### src/rtl/prog_run_sequencer.sv
// Run controller in front of the program counter: launches a program, gates the core,
// counts run cycles, ends on halt (after a drain) or timeout, and hands completion back via Req/Done.
//
// state  | meaning
// IDLE   | waiting for a host request with a valid program index
// LAUNCH | one-cycle Start pulse to reset the PC, core still gated
// RUN    | core enabled, cycle counter advancing
// DRAIN  | core gated after Halt so in-flight writes retire
// DONE   | completion reported, held until the host drops Req
module prog_run_sequencer #(
  parameter int NPROG     = 3,
  parameter int CNT_W     = 16,
  parameter int TIMEOUT   = 4096,
  parameter int DRAIN_CYC = 2
) (
  input  logic             Clk,
  input  logic             Reset,
  input  logic             Req,
  input  logic [1:0]       ProgSel,
  input  logic             Abort,
  input  logic             Halt,
  output logic             Start,
  output logic             CoreEn,
  output logic             Busy,
  output logic             Done,
  output logic             TimedOut,
  output logic             ErrBadSel,
  output logic [1:0]       ProgIdx,
  output logic [CNT_W-1:0] CycleCount
);

  localparam int               DW         = (DRAIN_CYC > 1) ? $clog2(DRAIN_CYC) : 1;
  localparam logic [CNT_W-1:0] CNT_LAST   = CNT_W'(TIMEOUT - 1);
  localparam logic [DW-1:0]    DRAIN_LOAD = DW'(DRAIN_CYC - 1);
  localparam logic [2:0]       NPROG_V    = 3'(NPROG);

  typedef enum logic [2:0] {
    S_IDLE,
    S_LAUNCH,
    S_RUN,
    S_DRAIN,
    S_DONE
  } state_t;

  state_t          state;
  state_t          state_nxt;
  logic [DW-1:0]   drain_cnt;
  logic            sel_bad;
  logic            launch;
  logic            bad_pulse;
  logic            bad_hold;
  logic [1:0]      bad_sel;
  logic            timeout_hit;

  assign sel_bad     = ({1'b0, ProgSel} >= NPROG_V);
  assign launch      = (state == S_IDLE) && Req && !sel_bad;
  // A held bad request reports once; it re-arms when Req drops or the index changes.
  assign bad_pulse   = (state == S_IDLE) && Req && sel_bad && !(bad_hold && (ProgSel == bad_sel));
  assign timeout_hit = (CycleCount == CNT_LAST);

  always_ff @(posedge Clk or negedge Reset) begin
    if (!Reset) begin
      state <= S_IDLE;
    end else begin
      state <= state_nxt;
    end
  end

  // Priority inside RUN: Abort, then Halt, then timeout.
  always_comb begin
    state_nxt = state;
    case (state)
      S_IDLE:   if (launch) state_nxt = S_LAUNCH;
      S_LAUNCH: state_nxt = Abort ? S_IDLE : S_RUN;
      S_RUN: begin
        if (Abort)            state_nxt = S_IDLE;
        else if (Halt)        state_nxt = S_DRAIN;
        else if (timeout_hit) state_nxt = S_DONE;
      end
      S_DRAIN: begin
        if (Abort)                state_nxt = S_IDLE;
        else if (drain_cnt == '0) state_nxt = S_DONE;
      end
      S_DONE:   if (!Req) state_nxt = S_IDLE;
      default:  state_nxt = S_IDLE;
    endcase
  end

  always_comb begin
    Start  = (state == S_LAUNCH);
    CoreEn = (state == S_RUN);
    Busy   = (state == S_LAUNCH) || (state == S_RUN) || (state == S_DRAIN);
    Done   = (state == S_DONE);
  end

  always_ff @(posedge Clk or negedge Reset) begin
    if (!Reset) begin
      ProgIdx    <= '0;
      CycleCount <= '0;
      TimedOut   <= 1'b0;
      drain_cnt  <= '0;
      ErrBadSel  <= 1'b0;
      bad_hold   <= 1'b0;
      bad_sel    <= '0;
    end else begin
      ErrBadSel <= bad_pulse;
      if (bad_pulse) begin
        bad_hold <= 1'b1;
        bad_sel  <= ProgSel;
      end else if (!Req || (ProgSel != bad_sel)) begin
        bad_hold <= 1'b0;
      end

      if (launch) begin
        ProgIdx    <= ProgSel;
        CycleCount <= '0;
        TimedOut   <= 1'b0;
      end

      // The final RUN cycle is counted whichever way the run ends.
      if (state == S_RUN) begin
        if (CycleCount != '1) CycleCount <= CycleCount + 1'b1;
        if (!Abort && !Halt && timeout_hit) TimedOut <= 1'b1;
        if (!Abort && Halt) drain_cnt <= DRAIN_LOAD;
      end

      if ((state == S_DRAIN) && (drain_cnt != '0)) drain_cnt <= drain_cnt - 1'b1;
    end
  end

endmodule

### config.mk
export PLATFORM = asap7
export DESIGN_NAME = prog_run_sequencer
export DESIGN_NICKNAME = d
export VERILOG_FILES = /design/src/rtl/prog_run_sequencer.sv
export SDC_FILE = /design/constraint.sdc
export NUM_CORES = 1
export LEC_CHECK = 0
export BUFFER_PORTS_ARGS = -buffer_cell BUFx2_ASAP7_75t_R
export CORE_MARGIN = 1
export CORE_UTILIZATION = 28
export CORNER = TC
export DETAILED_ROUTE_END_ITERATION = 16
export HOLD_SLACK_MARGIN = 8.0
export SLEW_MARGIN = 20
export SYNTH_ARGS = -nofsm -noshare
export SYNTH_HDL_FRONTEND = slang
export SYNTH_SLANG_ARGS = --single-unit
### constraint.sdc
# times in ps, capacitances in fF
create_clock -name Clk -period 540 [get_ports Clk]
set_input_delay 81 -clock Clk [delete_from_list [all_inputs] [get_ports Clk]]
set_output_delay 81 -clock Clk [all_outputs]
set_load 1 [all_outputs]
==> After elaboration in Yosys (flattened, before gate mapping) <==
Index checks and enable logic that the tools add are counted.
{ "classes": {"reduce_logical": 23, "n_eq_ne": 12, "addsub": 2, "muxes": 20, "n_lt_le_gt_ge": 1} }
{ "ops": {"columns": ["cell", "count"], "rows": [
  ["$mux W16", 3],
  ["$mux W3", 7],
  ["$add A16 B1 Y16 const B", 1],
  ["$eq A16 B12 Y1 const B", 1],
  ["$ne A16 B16 Y1 const B", 1],
  ["$pmux W3 S5", 1],
  ["$logic_and A1 B1 Y1", 9],
  ["$mux W1", 8],
  ["$eq A3 B2 Y1 const B", 2],
  ["$reduce_bool A2 Y1", 3],
  ["$logic_not A1 Y1", 5],
  ["$ne A2 B2 Y1 const B", 2],
  ["$ne A4 B3 Y1 const B", 1],
  ["$reduce_and A4 Y1", 1],
  ["$eq A3 B1 Y1 const B", 1],
  ["$eq A3 B3 Y1 const B", 1],
  ["$logic_not A3 Y1", 1],
  ["$logic_or A1 B1 Y1", 3],
  ["$ne A3 B3 Y1 const B", 1],
  ["$eq A2 B2 Y1", 1],
  ["$ge A2 B2 Y1 const B", 1],
  ["$mux W2", 1],
  ["$ne A2 B2 Y1", 1],
  ["$reduce_and A2 Y1", 1],
  ["$sub A1 B1 Y1 const B", 1]
]} }
{ "totals": {"ff_bits": 27, "out_inout_bits": 24} }

==> Depth between registers and ports, before layout <==
Gate-level depths: netlist of the first run.
{ "logic_depth": {"depth_word": 6, "depth_mapped": 9, "mapped_depth_nobuf": 6} }

==> Least setup slack after synthesis of the first run <==
No wires, ideal clock.
{ "synth_path": {"kind": "register to register", "start": "reg CycleCount[7]", "end": "reg CycleCount[1]", "setup_ps": 20.0, "required_time_ps": 520.0, "period_less_slack_ps": 287.3, "path_buffers": 2, "stages_incl_launch_ff": 8, "t_arrival_ps": 267.3, "slack_ps": 252.7, "path_cell_list": "DFFASRHQNx1 -> OR5x1 -> OR3x1 -> BUFx6f -> OAI21x1 -> BUFx6f -> OA21x2 -> OA211x2"} }
{ "synth_between": {"elab_chain_len": 3} }
{ "synth_rtl": {"columns": ["element", "line_no", "rtl"], "rows": [
  ["from (decl)", "29", "output logic [CNT_W-1:0] CycleCount"],
  ["from (signal assigned)", "122", "if (CycleCount != '1) CycleCount <= CycleCount + 1'b1;"],
  ["$ne A16 B16 Y1", "122", null],
  ["$mux W16", "122", null],
  ["$mux W16", "121", "if (state == S_RUN) begin"]
]} }
No other way between the ends.
A chain may end at the register's enable or synchronous reset.

==> Final worst setup path of the first run <==
{ "layout_path": {"start": "reg state[2]", "end": "out CoreEn"} }
{ "layout_between": {"elab_chain_len": 1} }
{ "layout_rtl": {"columns": ["element", "line_no", "rtl"], "rows": [
  ["from (decl)", "45", "state_t state;"],
  ["from (signal assigned)", "65", "state <= state_nxt;"],
  ["$eq A3 B2 Y1", "91", "CoreEn = (state == S_RUN);"],
  ["to (decl)", "23", "output logic CoreEn,"]
]} }
No other way between the ends.

==> run metrics, run 1 <==
Initial Utilization=28.8%; most common cell after layout, fill and taps aside=BUFx2; Fin Clk Skew=6.08 ps; IO buf count=30; share of cells above drive strength 1=31.6%; Area Overhead vs Synth=21.5%; post-synthesis register bit count=27; DRT iter0 DRCs=28; clock root buffer=BUFx2; core box area=80.8 µm²; Distinct cells, synth=29; clock buffer depth=2; crit path kind=reg -> out; Max-Cap Viols=0; cts bufs inserted=3; Worst IR Drop VDD=1.64 mV; Die Area=124 µm²; H-tree depth=1; Total Power=0.214 mW; Final Max Tran Viols=0; endpoints failing setup=0; Final Wtd Congestion=0.512; first-pass GRT wire length=722 µm; YS warnings=1; Vias=1720; leakage power=19.9 nW; Ports=31; DRC=0; Final Critical Period=349 ps; DR vias/cell=5.85; Final nets=236; RSZ-0062 raised after global routing=no; postcts setup bufs=0; crit start category=register; GRT Overall Usage=4.42%; setup TNS=0 ps; largest net degree at the start of global routing=28; relative max-transition margin=62.0%; Worst-path clk slew=47 ps; gr ovfl total=0; Worst Setup End Kind=output pin; Post-DRT Antenna Nets=0; Sink Count=27; cells after synthesis=174; most frequent cells in the layout=33 x BUFx2, 30 x INVx1, 27 x DFFASRHQNx1, 27 x TIEHIx1, 12 x OAI21x1; die height=11.1 µm; Achievable Freq=2.87 GHz; sequential fraction of the synthesis area=44.0%; Chip Width=11.1 µm; Slew @ Worst Pin=122 ps; Syn Area/Cell=0.134 µm²; n_diodes=0; status=finished clean; number of buffers inserted by hold repair at cts=0; Worst Path Required=459 ps; Worst Hold Class=in -> async; WL/cell=1.49 µm; drt pass-1 iters=2; Resized cells post-CTS=0; final wirelength=437 µm; number of global-route vias before repair=1612; Final Hold Viols=0; DP HPWL=329 µm; Fill cells=421; CP Max Fanout=11; Worst-Skew Late Latency=52 ps; Rows=33; PD cells=7560 mW/mm²; CTS tree=done; fin crit share=64.6%; synthesized area=23.3 µm²; Worst EP arrival=268 ps
-- registers in the layout, indices dropped and copies added, names as in the netlist --
register and count:
CycleCount 16, ErrBadSel 1, ProgIdx 2, TimedOut 1, bad_hold 1, bad_sel 2
drain_cnt 1, state 3
-- layer usage --
metal  wire (µm)  GRT usage, %  vias to the layer above
M5            21          1.83                        0
M2           177          9.57                      961
M1             -             -                      668
M3           211          8.94                       68
M7             0             0                        -
M4            27          1.21                       23
M6             0             0                        0
-- per-stage QoR --
stage               setup WS [ps]  hold WS, ps  instance area [µm²]  utilization [%]  instances
global route                  178         41.7                 28.3             35.0        294
finish                        191         41.6                 28.3             35.0        294
detailed placement            207         59.5                 27.9             34.5        290
global placement              209         59.5                 27.9             34.5        290
CTS                           191         41.4                 28.3             35.0        294
floorplan                     253         54.8                 24.4                -        200
-- where the power goes --
group | switching [mW] | leakage [nW] | total (mW) | internal, mW
registers | 0.0179 | 4.25 | 0.0806 | 0.0628
clock network | 0.0178 | 0.512 | 0.0313 | 0.0135
logic | 0.0509 | 15.1 | 0.102 | 0.0511
-- cell usage after synthesis (all sizes together) --
cell	count	area share, %
INV	31	6.3
DFFASRHQN	27	44
OR3	14	5.4
OAI21	12	6.0
AO21	11	4.2
OA21	10	4.4
AND3	9	3.4
NAND2	8	3.0
NOR2	8	3.0
AND2	7	2.6
BUF	6	2.9
OA211	6	3.0
OR2	6	2.3
OR4	5	2.3
AOI21	3	1.5
AND4	2	0.88
AO221	2	1.3
OR5	2	1.0
AO32	1	0.50
AO33	1	0.63
TIEHI	1	0.19
XNOR2	1	0.69
XOR2	1	0.69
-- layout make-up --
type	instances	area [µm²]	share of cell area [%]
well taps	66	1.92	6.80
multi-input cells	109	10.9	38.5
inverters	31	1.46	5.15
clock buffers	4	0.423	1.49
tie cells	27	1.18	4.18
repair buffers	30	2.19	7.73
flip-flops and latches	27	10.2	36.2
-- worst max-delay path, cell delays in order, from the launching register on --
cell	delay, ps
DFFASRHQNx1	102
NAND2x1	32
OR2x2	42
INVx8	14
BUFx2	22
-- path summary, 6_finish.rpt --
check | startpoint | end | slack (ps) | depth (start not counted)
setup / recovery | state[2] | CoreEn | 191 | 4
hold / removal | Reset | CycleCount[9] | 42 | 1
setup reg to reg | CycleCount[7] | CycleCount[7] | 204 | 5
hold reg to reg | CycleCount[6] | CycleCount[6] | 56 | 1
max in group asynchronous | Reset | CycleCount[4] | 471 | 1
min in group Clk | Req | state[2] | 47 | 2
-- kinds of logic after synthesis --
family | Yosys count | synth area share (%)
DFF | 27 | 44.0
xor gates and xnor gates | 2 | 1.38
buffers and inverters | 37 | 9.14
AOI/OAI and AO/OA | 46 | 21.5
other | 1 | 0.188
and+or+nand+nor | 61 | 23.9
(Power assumes the default switching activity.)
==> run 2, diff against run 1 <==
- clock period: 540 -> 360 ps (I/O delays scaled with it)
==> run 2 against run 1 <==
  * Power up 48%
  * First-iteration DRC count rose by 64%
  * Critical path depth grew 1
  * Largest power group unchanged
==> run metrics, run 2 (synthesis gave the netlist of run 1 again) <==
status=finished clean; DRT iter0 DRCs=46 (+64%); fin crit share=85.7%; Post-Route Utilization=35.3% (+0.29 points); Worst Path Required=402 ps (-57 ps); Sink Count=27 (unchanged); GRT Overall Usage=4.34% (-0.080 points); IO buf count=30 (unchanged); Worst Setup End Kind=register; Post-DRT Antenna Nets=0 (unchanged); CP peak stage delay=80 ps (-22 ps); DR vias/cell=5.83 (-0.42%); crit start category=register; Slowest cell on crit path=DFFASRHQNx1; first-pass GRT wire length=710 µm (-1.7%); FF-to-FF End=CycleCount[7]; Ports=31 (unchanged); largest net degree at the start of global routing=28 (unchanged); Final Cell Area=28.5 µm² (+0.82%); final wirelength=435 µm (-0.46%); crit path kind=reg -> reg; Chip Width=11.1 µm (unchanged); PD cells=11100 mW/mm² (+47%); Biggest register=CycleCount; relative max-transition margin=61.7% (-0.30 points); CP Max Fanout=13 (+2); Final Wtd Congestion=0.506 (-1.2%); Worst-path clk slew=52 ps (+5 ps); Final Hold Viols=0 (unchanged); RSZ-0062 raised after global routing=no; Final Critical Period=308 ps; Achievable Freq=3.24 GHz; number of buffers inserted by hold repair at cts=0 (unchanged); Resized cells post-CTS=0 (unchanged); endpoints failing setup=0 (unchanged); n_diodes=0 (unchanged); setup TNS=0 ps (unchanged); leakage power=20.3 nW (+2.2%); gr ovfl total=0 (unchanged); biggest regs=CycleCount x16, state x3; crit-path cells=OR5x1, OR3x1, OAI21x1, AND2x2, AO221x1; Final nets=240 (+1.7%); Fin Clk Skew=7.16 ps (+1.08 ps); DRC=0 (unchanged); Final Max Tran Viols=0 (unchanged); number of global-route vias before repair=1566 (-2.9%); Worst Hold Class=in -> async; Worst IR Drop VDD=2.22 mV (+35%); WL/cell=1.46 µm (-1.8%); most common cell after layout, fill and taps aside=BUFx2; most frequent cells in the layout=33 x BUFx2, 30 x INVx1, 27 x DFFASRHQNx1, 27 x TIEHIx1, 12 x OAI21x1; Initial Utilization=28.8% (unchanged); number of flip-flops in the largest register=16 (unchanged); Die Area=124 µm² (unchanged); drt pass-1 iters=3 (+1); clock buffer depth=2 (unchanged); CTS tree=done; FF-to-FF Start=CycleCount[7]; Rows=33 (unchanged); clock root buffer=BUFx2; path depth of the worst reg2reg path=5 (unchanged); core box area=80.8 µm² (unchanged); H-tree depth=1 (unchanged); r2r setup slk=52 ps (-152 ps); Worst EP arrival=350 ps (+83 ps); share of cells above drive strength 1=32.8% (+1.2 points); Max-Cap Viols=0 (unchanged); Slew @ Worst Pin=123 ps (+0.965 ps); Area Overhead vs Synth=22.5%; postcts setup bufs=0 (unchanged); DP HPWL=328 µm (-0.52%); placed cell areas=28.2 µm² (+1.3%); cts bufs inserted=3 (unchanged); die height=11.1 µm (unchanged); Worst-Skew Late Latency=55 ps (+3 ps); Vias=1736 (+0.93%)
==> run 2: metrics by stage <==
stage	hold WS (ps)	setup WS, ps	power, mW	cells
after floorplan	32.8	72.7	0.249	200
after global placement	56.2	56.4	0.282	294
after detailed placement	56.7	52.5	0.281	294
after CTS	12.2	50.3	0.320	298
after global routing	12.0	38.8	0.332	298
final	11.1	51.6	0.317	298
==> run 2: critical path, delay by kind of cell (launching register included) <==
| family | cells | cell delay, ps |
|---|---|---|
| compound gates | 2 | 81 |
| flops | 1 | 80 |
| simple gates | 3 | 135 |
==> run 2: worst max-delay path by stage <==
stage                              from       endpoint  slack, ps  cells past startpoint
final                     CycleCount[7]  CycleCount[7]         52                      5
after global routing      CycleCount[7]  CycleCount[9]         39                      5
after CTS                 CycleCount[7]  CycleCount[7]         50                      5
after detailed placement  CycleCount[7]  CycleCount[9]         53                      5
after global placement    CycleCount[7]  CycleCount[9]         56                      5
after floorplan           CycleCount[7]  CycleCount[1]         73                      7
==> run 2: where the power goes <==
group | switching [mW] | internal (mW) | leakage (nW) | total (mW)
registers | 0.0184 | 0.0941 | 4.25 | 0.112
clock network | 0.0291 | 0.0101 | 0.307 | 0.0393
logic | 0.0847 | 0.0806 | 15.8 | 0.165
total | 0.132 | 0.185 | 20.3 | 0.317
==> run 2: final cells by class <==
cell class	count	area, µm²
Fill cell	427	52.3
Clock buffer	3	0.219
Tie cell	27	1.18
Clock inverter	1	0.0875
Inverter	31	1.46
Multi-Input combinational cell	109	10.9
Timing Repair Buffer	34	2.54
Sequential cell	27	10.2
Tap cell	66	1.92
==> run 2: metal layers <==
metal,track usage [%],vias to the layer above,wire length (µm)
M4,0.816,24,29
M3,8.24,71,206
M6,0,0,0
M7,0,-,0
M2,10.3,965,177
M5,1.87,0,21
M1,-,676,-
==> run 3, diff against run 2 <==
- clock period: 360 -> 390 ps (I/O delays scaled with it)
==> run 3 against run 2 <==
  * Clock skew shrank 1.3 ps
  * Final cell count shrank 1.0%
  * Non-clock buffer count shrank 3
  * Worst hold slack gained 4.5 ps
  * Register-to-register slack is essentially flat
  * Maximum frequency shrank 9.1%
  * Highest routed layer unchanged
==> run metrics, run 3 (synthesis gave the netlist of run 1 again) <==
DP HPWL=332 µm (+1.4%); leakage power=19.8 nW (-2.5%); endpoints failing setup=0 (unchanged); first-pass GRT wire length=702 µm (-1.1%); final hold slack=15.6 ps (+4.51 ps); r2r setup slk=51 ps (about the same); final wirelength=429 µm (-1.4%); path depth of the worst reg2reg path=5 (unchanged); DR vias/cell=5.70 (-2.1%); Worst EP arrival=381 ps (+30 ps); Final Hold Viols=0 (unchanged); Final Critical Period=339 ps (+30.8 ps); largest net degree at the start of global routing=28 (unchanged); drt pass-1 iters=3 (unchanged); Achievable Freq=2.95 GHz (-9.1%); Clock power frac=12.3% (about the same); DRT iter0 DRCs=62 (+35%); P_sw=0.121 mW (-8.2%); Final Max Tran Viols=0 (unchanged); Sink Count=27 (unchanged); Die Area=124 µm² (unchanged); dpl cells=291 (-1.0%); n_diodes=0 (unchanged); IO buf count=30 (unchanged); Net Sw Frac=41.9% (+0.20 points); internal power=0.168 mW (-9.0%); most common cell after layout, fill and taps aside=BUFx2; Max-Cap Viols=0 (unchanged); Combinational Power Share=50.3% (-1.8 points); GRT Overall Usage=4.32% (-0.024 points); FF-to-FF End=CycleCount[7]; Final Wtd Congestion=0.516 (+2.0%); number of global-route vias before repair=1550 (-1.0%); setup TNS=0 ps (unchanged); biggest regs=CycleCount x16, state x3; WL M2=176 µm (-0.56%); wire length on M3=210 µm (+1.9%); Worst Hold Class=in -> async; CTS tree=done; Initial Utilization=28.8% (unchanged); relative max-transition margin=63.1% (+1.4 points); Resized cells post-CTS=0 (unchanged); fin crit share=87.0% (+1.3 points); Rows=33 (unchanged); Area Overhead vs Synth=21.4%; Slew @ Worst Pin=118 ps (-4.32 ps); status=finished clean; crit path kind=reg -> reg; wire length on M4=25 µm (-14%); Biggest register=CycleCount; Chip Width=11.1 µm (unchanged); Worst IR Drop VDD=1.71 mV (-23%); number of flip-flops in the largest register=16 (unchanged); Fin Clk Skew=5.90 ps (-1.27 ps); Final nets=237 (-1.3%); Ports=31 (unchanged); Vias=1682 (-3.1%); clock buffer depth=2 (unchanged); number of buffers inserted by hold repair at cts=0 (unchanged); FF-to-FF Start=CycleCount[7]; most frequent cells in the layout=33 x BUFx2, 30 x INVx1, 27 x DFFASRHQNx1, 27 x TIEHIx1, 12 x OAI21x1; clock root buffer=BUFx2; Post-DRT Antenna Nets=0 (unchanged); H-tree depth=1 (unchanged); gr ovfl total=0 (unchanged); crit start category=register; core box area=80.8 µm² (unchanged); RSZ-0062 raised after global routing=no; WL/cell=1.45 µm (-0.38%); sequential power share=37.4% (+1.9 points); PD cells=10200 mW/mm² (-7.8%); postcts setup bufs=0 (unchanged); Worst-Skew Late Latency=53 ps (-2 ps); cts bufs inserted=3 (unchanged); Final Cell Area=28.3 µm² (-0.92%); Worst Setup End Kind=register; die height=11.1 µm (unchanged); Worst-path clk slew=48 ps (-4 ps); Worst Path Required=432 ps (+30 ps); CP Max Fanout=13 (unchanged); share of cells above drive strength 1=31.9% (-0.88 points); Post-Layout Cell Count=295 (-1.0%); DRC=0 (unchanged); Worst Setup SP=CycleCount[7]; placed cell areas=27.9 µm² (-0.93%)
run 3: cell count changes in the layout (fill, tap and decap cells not counted), sizes merged:
cell,before,now
BUF,37,34
run 3: critical path, stage by stage, from the launching register on:
cell	delay, ps
DFFASRHQNx1	81
OR5x1	57
OR3x1	54
OAI21x1	64
AND2x2	41
AO221x1	29
run 3: power groups by stage:
| stage | clock network, mW | logic [mW] | registers, mW |
|---|---|---|---|
| after floorplan | 0 | 0.126 | 0.104 |
| after global placement | 0 | 0.146 | 0.111 |
| after detailed placement | 0 | 0.146 | 0.111 |
| after CTS | 0.0366 | 0.147 | 0.108 |
| after global routing | 0.0389 | 0.154 | 0.110 |
| final | 0.0357 | 0.146 | 0.108 |
run 3: layer usage:
metal | vias up | share of wire (%) | GRT usage [%]
M7 | - | 0 | 0
M6 | 0 | 0 | 0
M5 | 0 | 3.7 | 1.59
M4 | 20 | 5.8 | 1.31
M3 | 69 | 49 | 8.57
M2 | 923 | 41 | 9.60
M1 | 670 | - | -
run 3: layout make-up:
class | count | area [µm²]
timing repair buffer | 31 | 2.27
clock buffer | 3 | 0.219
tie | 27 | 1.18
sequential | 27 | 10.2
fill | 422 | 52.6
inverter | 31 | 1.46
tap | 66 | 1.92
multi-input combinational | 109 | 10.9
clock inverter | 1 | 0.0875
run 3: metrics by stage:
step | power (mW) | utilization [%] | setup WS, ps
final | 0.290 | 35.0 | 50.9
after global routing | 0.303 | 35.0 | 39.3
after CTS | 0.291 | 35.0 | 53.1
after detailed placement | 0.257 | 34.6 | 56.7
after global placement | 0.257 | 34.6 | 58.4
after floorplan | 0.230 | - | 103
run 3: worst max path at each step:
stage | end | slack [ps] | cells after the start
2_1_floorplan | CycleCount[1] | 103 | 7
3_3_place_gp | CycleCount[9] | 58 | 5
3_5_place_dp | CycleCount[7] | 57 | 5
4_1_cts | CycleCount[7] | 53 | 5
5_1_grt | CycleCount[7] | 39 | 5
6_report | CycleCount[7] | 51 | 5
